$ cat src/rtl/saph_pix_deser.sv
// Pixel deserializer: slices WORD_W-bit words into 1..32 bpp pixels, zero-extended to 32 bits.
// Optional SAPH_PIX_DESER_SKIP_EN adds cfg_skip: the first word of a span starts at a nonzero slice.
module saph_pix_deser #(
  parameter int WORD_W    = 32,
  parameter bit MSB_FIRST = 1'b0
) (
  input  logic              clk,
  input  logic              rst,
  input  logic              cfg_load,
  input  logic [2:0]        cfg_bpp_log2,
  input  logic [15:0]       cfg_count,
`ifdef SAPH_PIX_DESER_SKIP_EN
  input  logic [4:0]        cfg_skip,
`endif
  output logic              cfg_err,
  output logic              busy,
  input  logic              word_valid,
  output logic              word_ready,
  input  logic [WORD_W-1:0] word_data,
  output logic              pix_valid,
  input  logic              pix_ready,
  output logic [31:0]       pix_data,
  output logic              pix_last
);

  localparam int IW = $clog2(WORD_W);
  localparam logic [IW:0] SLICES_MAX = (IW+1)'(WORD_W);

  typedef enum logic {IDLE, RUN} state_t;

  state_t            state_q, state_d;
  logic [2:0]        bpp_q;
  logic [15:0]       rem_q;
  logic [IW-1:0]     idx_q;
  logic [WORD_W-1:0] buf_q;
  logic              buf_vld_q;
  logic              err_q;

  logic              cfg_bad;
  logic [IW-1:0]     last_slice;
  logic              at_last;
  logic              pix_hs;
  logic              word_hs;
  logic              final_pix;
  logic [IW-1:0]     sel;
  logic [IW-1:0]     sh;
  logic [31:0]       pix_raw;
  logic [31:0]       mask;

`ifdef SAPH_PIX_DESER_SKIP_EN
  logic [IW:0] cfg_slices;
  assign cfg_slices = SLICES_MAX >> cfg_bpp_log2;
  assign cfg_bad    = (cfg_bpp_log2 > 3'd5) || ((IW+1)'(cfg_skip) >= cfg_slices);
`else
  assign cfg_bad    = (cfg_bpp_log2 > 3'd5);
`endif

  assign last_slice = IW'((SLICES_MAX >> bpp_q) - (IW+1)'(1));
  assign at_last    = (idx_q == last_slice);
  assign pix_hs     = buf_vld_q && pix_ready;
  assign final_pix  = pix_hs && (rem_q == 16'd1);

  // Refill either into an empty buffer or in the same cycle the last slice leaves.
  assign word_ready = (state_q == RUN) &&
                      (!buf_vld_q || (pix_ready && at_last && (rem_q > 16'd1)));
  assign word_hs    = word_valid && word_ready;

  assign sel     = MSB_FIRST ? (last_slice - idx_q) : idx_q;
  assign sh      = sel << bpp_q;
  assign pix_raw = 32'(buf_q >> sh);
  assign mask    = 32'hFFFF_FFFF >> (6'd32 - (6'd1 << bpp_q));

  assign pix_valid = buf_vld_q;
  assign pix_data  = buf_vld_q ? (pix_raw & mask) : 32'h0;
  assign pix_last  = buf_vld_q && (rem_q == 16'd1);
  assign busy      = (state_q == RUN);
  assign cfg_err   = err_q;

  always_ff @(posedge clk) begin
    if (rst) state_q <= IDLE;
    else     state_q <= state_d;
  end

  always_comb begin
    state_d = state_q;
    case (state_q)
      IDLE: if (cfg_load && !cfg_bad && (cfg_count != 16'd0)) state_d = RUN;
      RUN:  if (final_pix) state_d = IDLE;
      default: state_d = IDLE;
    endcase
  end

  always_ff @(posedge clk) begin
    if (rst) begin
      bpp_q     <= 3'd0;
      rem_q     <= 16'd0;
      idx_q     <= '0;
      buf_q     <= '0;
      buf_vld_q <= 1'b0;
      err_q     <= 1'b0;
    end else begin
      err_q <= (state_q == IDLE) && cfg_load && cfg_bad;
      if (state_q == IDLE) begin
        if (cfg_load && !cfg_bad) begin
          bpp_q <= cfg_bpp_log2;
          rem_q <= cfg_count;
`ifdef SAPH_PIX_DESER_SKIP_EN
          idx_q <= IW'(cfg_skip);
`else
          idx_q <= '0;
`endif
        end
      end else begin
        if (pix_hs) rem_q <= rem_q - 16'd1;
        // Final pixel drops any unused slices so the next span starts on a fresh word.
        if (final_pix) begin
          buf_vld_q <= 1'b0;
          idx_q     <= '0;
        end else if (word_hs) begin
          buf_q     <= word_data;
          buf_vld_q <= 1'b1;
          if (pix_hs) idx_q <= '0;
        end else if (pix_hs) begin
          if (at_last) begin
            buf_vld_q <= 1'b0;
            idx_q     <= '0;
          end else begin
            idx_q <= idx_q + IW'(1);
          end
        end
      end
    end
  end

endmodule
$ cat config.mk
export PLATFORM = ihp-sg13g2
export DESIGN_NAME = saph_pix_deser
export DESIGN_NICKNAME = d
export VERILOG_FILES = /design/src/rtl/saph_pix_deser.sv
export SDC_FILE = /design/constraint.sdc
export NUM_CORES = 1
export LEC_CHECK = 0
export BUFFER_PORTS_ARGS = -buffer_cell sg13g2_buf_2
export CAP_MARGIN = 10
export CORE_ASPECT_RATIO = 0.7
export CORE_MARGIN = 20
export CORE_UTILIZATION = 54
export DETAILED_ROUTE_END_ITERATION = 8
export PLACE_DENSITY = 0.79
export SKIP_LAST_GASP = 1
export SLEW_MARGIN = 0
export SYNTH_ARGS = -nofsm -noshare
export SYNTH_HDL_FRONTEND = slang
export SYNTH_SLANG_ARGS = --single-unit
$ cat constraint.sdc
create_clock -name clk -period 1.49 [get_ports clk]
set_input_delay 0.0745 -clock clk [delete_from_list [all_inputs] [get_ports clk]]
set_output_delay 0.0745 -clock clk [all_outputs]
set_load 0.005 [all_outputs]
==> results.json, run 1 <==
{
  "syn2layout_area_growth_pct": 38.54,
  "dpl-instance-area_um2": 11800,
  "final-hold-violation-count": 0,
  "synth.area.top_cells": "dfrbpq_1 (30%), mux2_1 (16%), mux4_1 (11%)",
  "drt.antenna.violating_nets": 0,
  "start_util": 0.5559,
  "ys_dominant_reg_cell": "dfrbpq_1",
  "fp.coreArea_um2": 17570,
  "cp_max_fo": 8,
  "synth.most_common_cell": "mux2_1",
  "layout-drive-gt1-share": 0.2344,
  "synth.largest_area_cell": "dfrbpq_1",
  "drt_wl_total_um": 31680,
  "fin_ws_ns": -0.4967,
  "htreeDepth": 4,
  "rsz0062_at_grt": "true",
  "cp-start-kind": "flop",
  "synth_cells": 633,
  "metal4_length_um": 3944,
  "wl_per_cell_um": 34.06,
  "fp.dieH_um": 152.5,
  "drc": 0,
  "clockBufferDepth": 2,
  "final_area_um2": 13530,
  "p_leak_nw": 384.7,
  "die_width_um": 200.8,
  "skew_ns": 0.004704,
  "pre_cts_ws_ns": -0.2362,
  "grt_pass1_wl_um": 39660,
  "final_nets": 983,
  "arrival_ns": 1.91,
  "status": "finished, violations left",
  "cts.sinks": 59,
  "cts_tree": "done",
  "postSynthAreaPerCell_um2": 15.43,
  "vias_per_cell": 7.020,
  "ys_ff_latch": 59,
  "slew_headroom": 0.8759,
  "power.density_nw_per_um2": 396.0,
  "vias": 6529,
  "clk_pin_slew_ns": 0.03,
  "grt_overflow_total": 0,
  "min_period_over_period": 1.333,
  "drv_cap": 0,
  "fp-row-count": 29,
  "antenna_found_initial": 0,
  "wl_metal3_um": 13620,
  "drt_iter0_drc": 815,
  "setup_viol": 71,
  "grt_pass1_vias": 5929,
  "min_period_ns": 1.987,
  "tightest_slew_ns": 0.3113,
  "grt_max_degree": 17,
  "drv_fanout": 1,
  "hp-class": "input pin to flop",
  "drt-metal2-wl_um": 13840,
  "critical_path_required_ns": 1.42,
  "peakVddDrop_mv": 9.133,
  "synth_top_area_frac": 0.2959,
  "nWellTaps": 0,
  "path_class": "flop to output port",
  "ys_warn_count": 1,
  "synthTopCellsByCount": "mux2_1 (86), nor2b_1 (76), dfrbpq_1 (59), nor2_1 (59), nand2_1 (54)",
  "io_pins": 93,
  "groute.usage.overall": 0.1114,
  "clock_latency_ns": 0.29,
  "netlist-cell-type-count": 35,
  "slew_violations": 0,
  "violations": "fanout limit, setup timing",
  "dr.max_layer_used": "Metal5",
  "dp.final_hpwl_um": 20200,
  "end_kind": "output port",
  "root_buffer": "buf_8",
  "fmax_mhz": 503.3,
  "cts-buffers-inserted": 17,
  "synth_area_um2": 9769,
  "die_area_um2": 30620,
  "synth_seq_area_share": 0.2959,
  "firstDrtPassIters": 5,
  "insertedDiodeCount": 0,
  "portBuffers": 92,
  "gp_congestion": 0.5813
}
[path summary, 6_finish.rpt]
| path | endpoint | start | slack (ns) | cells past startpoint |
|---|---|---|---|---|
| setup / recovery | pix_data[19] | bpp_q[0] | -0.50 | 12 |
| hold / removal | rem_q[14] | cfg_count[14] | 0.04 | 3 |
| setup reg to reg | buf_q[4] | bpp_q[0] | -0.39 | 12 |
| hold reg to reg | rem_q[7] | rem_q[7] | 0.32 | 2 |
[timing repair]
action | in CTS | in global routing
endpoints found under the hold margin | 4 | 0
gates resized for setup | 20 | 77
hold buffers | 5 | 0
setup buffers | 15 | 21
endpoints found under the setup margin | 66 | 74
pin swaps | 10 | 23
[report_power, final]
| group | total [mW] | switching, mW | internal, mW |
|---|---|---|---|
| logic | 0.786 | 0.404 | 0.382 |
| clock network | 2.25 | 0.639 | 1.61 |
| registers | 2.32 | 0.0735 | 2.25 |
[kinds of logic after synthesis]
| family | Yosys count | share of synthesized area |
|---|---|---|
| simple gates | 270 | 0.2392 |
| compound gates | 117 | 0.1199 |
| other cells | 1 | 0.0007430 |
| xor+xnor | 2 | 0.002972 |
| buf+inv | 70 | 0.07226 |
| flops | 59 | 0.2959 |
| mux | 114 | 0.2690 |
[stage by stage]
step             util  hold WS, ns  TNS [ns]  total power, mW  instances
3_5_place_dp   0.6717       0.2512    -5.887            2.969        868
2_1_floorplan       -       0.1735   -0.6559            2.746        691
3_3_place_gp   0.6713       0.2511    -1.665            2.937        867
4_1_cts        0.7312      0.01845    -15.25            5.235        910
6_report       0.7701      0.03599    -24.58            5.360        930
5_1_grt        0.7701      0.02718    -29.88            5.482        930
[cell usage in the layout, fill, tap and decap left out, drive strengths merged]
master	n
xnor2	1
xor2	1
o21ai	46
buf	287
nand3	16
a21oi	35
dfrbpq	59
nor2b	78
and4	1
nand3b	3
tiehi	59
or2	3
nand2b	9
and2	11
nor2	60
dlygate4sd3	5
and3	3
or3	5
a221oi	6
nor3	12
nand2	54
nand4	5
nor4	10
a21o	10
mux4	28
inv	17
a22oi	20
mux2	86
[metal layers]
metal,vias up,global-route usage
Metal2,3061,0.2579
Metal4,31,0.003712
Metal5,-,0.001849
Metal1,2857,-
Metal3,580,0.1887
[state kept, by name, indices dropped and copies added, names as in the netlist]
signal / flops
bpp_q: 3
rem_q: 16
pix_valid: 1
busy: 1
idx_q: 5
buf_q: 32
cfg_err: 1
[critical path, cell delays in order (launching register included)]
cell	delay [ns]
dfrbpq_2	0.20
buf_4	0.08
buf_8	0.08
nor3_2	0.13
nand2_1	0.14
buf_8	0.13
mux4_1	0.29
a21oi_1	0.12
o21ai_1	0.09
buf_1	0.12
buf_1	0.07
nor2b_1	0.09
buf_2	0.09
[cell type report]
class                           instances  area, µm²
Sequential cell                        59       2896
Fill cell                             670       4041
Multi-Input combinational cell        503       6327
Tie cell                               59      428.2
Inverter                               12      65.32
Clock buffer                           17      749.3
Timing Repair Buffer                  275       3041
Clock inverter                          5      27.22
Note: power is estimated with default switching activity, not from simulation.
==> run 2: changes to the inputs <==
Settings changed: CELL_PAD_IN_SITES_DETAIL_PLACEMENT from default to 1, CELL_PAD_IN_SITES_GLOBAL_PLACEMENT from default to 1, CORE_UTILIZATION 54 to 42, CTS_CLUSTER_SIZE from default to 4, PLACE_DENSITY 0.79 to default, PLACE_DENSITY_LB_ADDON from default to 0.1.
==> results.json, run 2 (same netlist as run 1, synthesis figures left out) <==
{
  "peakVddDrop_mv": 12.17,
  "largest_register_ffs": 32,
  "ff2ff_setup_slack_ns": -0.29,
  "antenna_found_initial": 0,
  "whs_path_depth": 3,
  "power.density_nw_per_um2": 399.9,
  "p_leak_nw": 561.7,
  "largestRegisters": "buf_q (32), rem_q (16), idx_q (5)",
  "grt_pass1_vias": 6220,
  "wl_per_cell_um": 29.52,
  "htreeDepth": 4,
  "die_area_um2": 37250,
  "cts.sinks": 59,
  "dpl-instance-area_um2": 12050,
  "cts_tree": "done",
  "root_buffer": "buf_8",
  "fp-row-count": 33,
  "largest_register": "buf_q",
  "drt_iter0_drc": 353,
  "cts-buffers-inserted": 17,
  "pre_cts_ws_ns": -0.3762,
  "drt_wl_total_um": 28370,
  "firstDrtPassIters": 4,
  "syn2layout_area_growth_pct": 39.19,
  "final_area_um2": 13600,
  "final_common_cell": "buf_1",
  "clockBufferDepth": 2,
  "drt.antenna.violating_nets": 0,
  "arrival_ns": 1.88,
  "r2r_cells": 13,
  "status": "finished, violations left",
  "rsz0062_at_grt": "true",
  "groute.usage.overall": 0.1009,
  "portBuffers": 92,
  "final_nets": 1004,
  "critical_path_required_ns": 1.42,
  "slew_violations": 0,
  "insertedDiodeCount": 0,
  "drv_cap": 0,
  "final-hold-violation-count": 0,
  "io_pins": 93,
  "drc": 0,
  "gp_congestion": 0.5417,
  "vias": 5764,
  "setup_viol": 66,
  "grt_overflow_total": 0,
  "clk_pin_slew_ns": 0.03,
  "slew_headroom": 0.8458,
  "path_class": "flop to output port",
  "grt_pass1_wl_um": 43400,
  "min_period_ns": 1.953,
  "skew_ns": 0.005214,
  "min_period_over_period": 1.311,
  "fp.dieH_um": 167.6,
  "layout-drive-gt1-share": 0.2216,
  "vias_per_cell": 5.998,
  "clock_latency_ns": 0.29,
  "dp.final_hpwl_um": 22410,
  "end_kind": "output port",
  "fmax_mhz": 511.9,
  "cp_max_fo": 8,
  "start_util": 0.4305,
  "layout_common_cells": "buf_1 (143), buf_2 (122), mux2_1 (84), nor2b_1 (75), tiehi (59)",
  "violations": "fanout limit, setup timing",
  "die_width_um": 222.3,
  "tightest_slew_ns": 0.3866,
  "fp.coreArea_um2": 22690,
  "fin_ws_ns": -0.4633,
  "drv_fanout": 1,
  "grt_max_degree": 17,
  "cp-start-kind": "flop",
  "tns_ns": -20.27,
  "nWellTaps": 0,
  "hp-class": "input pin to flop"
}
-- run 2: per-layer routing --
metal	routed length, µm	GRT usage
Metal4	530	0.0005874
Metal3	13830	0.1762
Metal5	20	0
Metal2	13990	0.2319
-- run 2: cell type report --
class | count | area [µm²]
inverters | 12 | 65.32
clock inverters | 5 | 27.22
tie cells | 59 | 428.2
repair buffers | 296 | 3048
multi-input cells | 503 | 6312
flip-flops and latches | 59 | 2894
clock buffers | 27 | 821.9
fillers | 1579 | 9096
-- run 2: repair_timing --
| action | CTS | global route |
|---|---|---|
| hold buffers | 5 | 0 |
| endpoints found under the setup margin | 68 | 70 |
| setup buffers | 26 | 13 |
| hold endpoints to repair | 4 | 0 |
| cloned | 0 | 0 |
| resized for setup | 52 | 17 |
| pin swaps | 17 | 18 |
-- run 2: where the power goes --
part           internal (mW)  switching, mW
clock network           1.69          0.668
registers               2.25         0.0640
logic                  0.390          0.378
-- run 2: final timing paths --
check,from,to
worst max-delay path,bpp_q[1],pix_data[7]
worst min-delay path,cfg_count[0],rem_q[0]
worst min register to register,rem_q[7],rem_q[7]
worst max register to register,bpp_q[1],buf_q[9]
-- run 2: critical path, stage by stage, from the launching register on --
cell      delay, ns
dfrbpq_2       0.21
buf_1          0.09
or3_1          0.21
nor2_2         0.10
buf_8          0.12
buf_16         0.09
mux4_1         0.27
mux2_1         0.15
mux2_1         0.14
nand2_1        0.05
o21ai_1        0.06
buf_2          0.10
-- run 2: stage by stage --
step / total power, mW / utilization / hold slack (ns) / cells
final: 5.437 / 0.5992 / 0.03844 / 961
after global routing: 5.618 / 0.5992 / 0.01716 / 961
after CTS: 5.431 / 0.5924 / 0.01489 / 949
after detailed placement: 3.015 / 0.5311 / 0.2559 / 892
after global placement: 2.985 / 0.5307 / 0.2576 / 891
after floorplan: 2.746 / - / 0.1735 / 691
==> run 3: changes to the inputs <==
Settings changed: PLACE_DENSITY from default to 0.86, PLACE_DENSITY_LB_ADDON 0.1 to default.
==> results.json, run 3 (same netlist as run 1, synthesis figures left out) <==
{
  "status": "finished, violations left",
  "violations": "fanout limit, setup timing",
  "ff2ff_setup_slack_ns": -0.51,
  "skew_ns": 0.008501,
  "gp_congestion": 0.5530,
  "power.switching_mw": 1.301,
  "start_util": 0.4305,
  "rsz0062_at_grt": "true",
  "slew_headroom": 0.8728,
  "nWellTaps": 0,
  "drv_cap": 0,
  "end_kind": "output port",
  "path_cells": "mux2_1 > a22oi_1 > buf_4 > buf_8 > buf_16 > mux2_1 > mux2_1 > mux2_1 > nand4_1 > nand3_1 > buf_2",
  "drt_wl_total_um": 41030,
  "worst_path_most_repeated_cell": "mux2_1",
  "grt_pass1_wl_um": 55200,
  "cp_max_fo": 4,
  "clk_pin_slew_ns": 0.03,
  "fp-row-count": 33,
  "drv_fanout": 1,
  "cts.sinks": 59,
  "fmax_mhz": 487.5,
  "largest_register": "buf_q",
  "path_class": "flop to output port",
  "cts-buffers-inserted": 17,
  "drt_iter0_drc": 831,
  "arrival_ns": 1.98,
  "cts_tree": "done",
  "grt_overflow_total": 0,
  "dp_cells": 884,
  "p_int_mw": 4.336,
  "p_total_mw": 5.638,
  "peakVddDrop_mv": 4.540,
  "layout-drive-gt1-share": 0.2776,
  "grt_max_degree": 17,
  "critPathLaunch": "bpp_q[1]",
  "endpoint": "pix_data[4]",
  "tightest_slew_ns": 0.3189,
  "drc": 0,
  "r2r_cells": 14,
  "vias_per_cell": 7.183,
  "htreeDepth": 4,
  "fin_cells": 969,
  "seq_power_share": 0.412,
  "drt.antenna.violating_nets": 0,
  "final_nets": 1012,
  "largest_register_ffs": 32,
  "pwr-share-clk": 0.435,
  "groute.usage.overall": 0.1332,
  "cp_num_cells": 11,
  "rr_startpoint": "bpp_q[0]",
  "clockBufferDepth": 2,
  "power.density_nw_per_um2": 403.4,
  "largestRegisters": "buf_q (32), rem_q (16), idx_q (5)",
  "slew_violations": 0,
  "cp-start-kind": "flop",
  "clock_latency_ns": 0.30,
  "crit_family": "multiplexers",
  "min_period_ns": 2.051,
  "layout_common_cells": "buf_2 (133), buf_1 (128), mux2_1 (77), nor2b_1 (72), tiehi (59)",
  "root_buffer": "buf_8",
  "setup_viol": 73,
  "die_area_um2": 37250,
  "wl_per_cell_um": 42.34,
  "critical_path_required_ns": 1.42,
  "die_width_um": 222.3,
  "fin_ws_ns": -0.5611,
  "p_leak_nw": 539.1,
  "cp_num_buf_inv": 4,
  "final_common_cell": "buf_2",
  "r2r_end": "buf_q[8]",
  "nFillCells": 1526,
  "critPathMaxStageDelay_ns": 0.22,
  "swShare": 0.2308,
  "vias": 6960,
  "syn2layout_area_growth_pct": 43.05,
  "firstDrtPassIters": 5,
  "fp.coreArea_um2": 22690,
  "min_period_over_period": 1.377,
  "insertedDiodeCount": 0,
  "dp.final_hpwl_um": 23460,
  "fp.dieH_um": 167.6,
  "final-hold-violation-count": 0,
  "portBuffers": 92,
  "antenna_found_initial": 0,
  "p_comb_frac": 0.153,
  "hp-class": "input pin to flop",
  "io_pins": 93,
  "grt_pass1_vias": 6835,
  "crit_slowest_cell": "dfrbpq_2"
}
-- run 3: cell count changes in the layout (fill, tap and decap cells not counted), sizes merged --
cell	delta
buf	+8
-- run 3: layout make-up --
type	instances	area [µm²]	area share
Tie cell	59	428.2	0.03064
Timing Repair Buffer	304	3317	0.2373
Clock buffer	27	821.9	0.05882
Clock inverter	5	27.22	0.001948
Inverter	12	70.76	0.005064
Sequential cell	59	2898	0.2073
Multi-Input combinational cell	503	6412	0.4588
-- run 3: worst min-delay path, cell delays in order --
cell,delay (ns)
buf_2,0.06
nor2b_1,0.07
mux2_1,0.10
-- run 3: worst min path at each step --
stage / from / endpoint / cells after the start
detailed placement: cfg_bpp_log2[1] / cfg_err / 3
floorplan: cfg_bpp_log2[1] / cfg_err / 2
finish: word_data[17] / buf_q[17] / 3
global route: word_data[24] / buf_q[24] / 3
global placement: cfg_bpp_log2[1] / cfg_err / 3
CTS: word_data[7] / buf_q[7] / 3
-- run 3: repair_timing --
item,in CTS,in global routing
endpoints found under the setup margin,68,81
gates resized for setup,73,79
endpoints found under the hold margin,3,0
hold buffers,5,0
pin swaps,17,27
setup buffers,27,30
-- run 3: power groups by stage --
stage                     registers, mW  clock network [mW]  logic, mW
after CTS                          2.31                2.40      0.732
after detailed placement           2.33                   0      0.662
after global routing               2.33                2.52      0.910
after global placement             2.32                   0      0.626
final                              2.33                2.45      0.862
after floorplan                    2.30                   0      0.448
-- run 3: per-stage QoR --
| stage | setup TNS, ns | setup slack [ns] | area, µm² | hold WS, ns | util |
|---|---|---|---|---|---|
| 3_3_place_gp | -2.620 | -0.09208 | 11800 | 0.2544 | 0.5202 |
| 3_5_place_dp | -12.36 | -0.4958 | 11810 | 0.2579 | 0.5205 |
| 5_1_grt | -35.64 | -0.6679 | 13970 | 0.02892 | 0.6158 |
| 6_report | -30.07 | -0.5611 | 13970 | 0.04142 | 0.6158 |
| 4_1_cts | -21.03 | -0.4205 | 13360 | 0.03225 | 0.5890 |
| 2_1_floorplan | -0.6559 | -0.02186 | 10200 | 0.1735 | - |
-- run 3: layer usage --
layer / track usage / routed length [µm] / vias up
Metal5: 0 / 140 / -
Metal4: 0.01774 / 5181 / 17
Metal3: 0.2029 / 17110 / 593
Metal2: 0.3266 / 18590 / 3421
Metal1: - / - / 2929
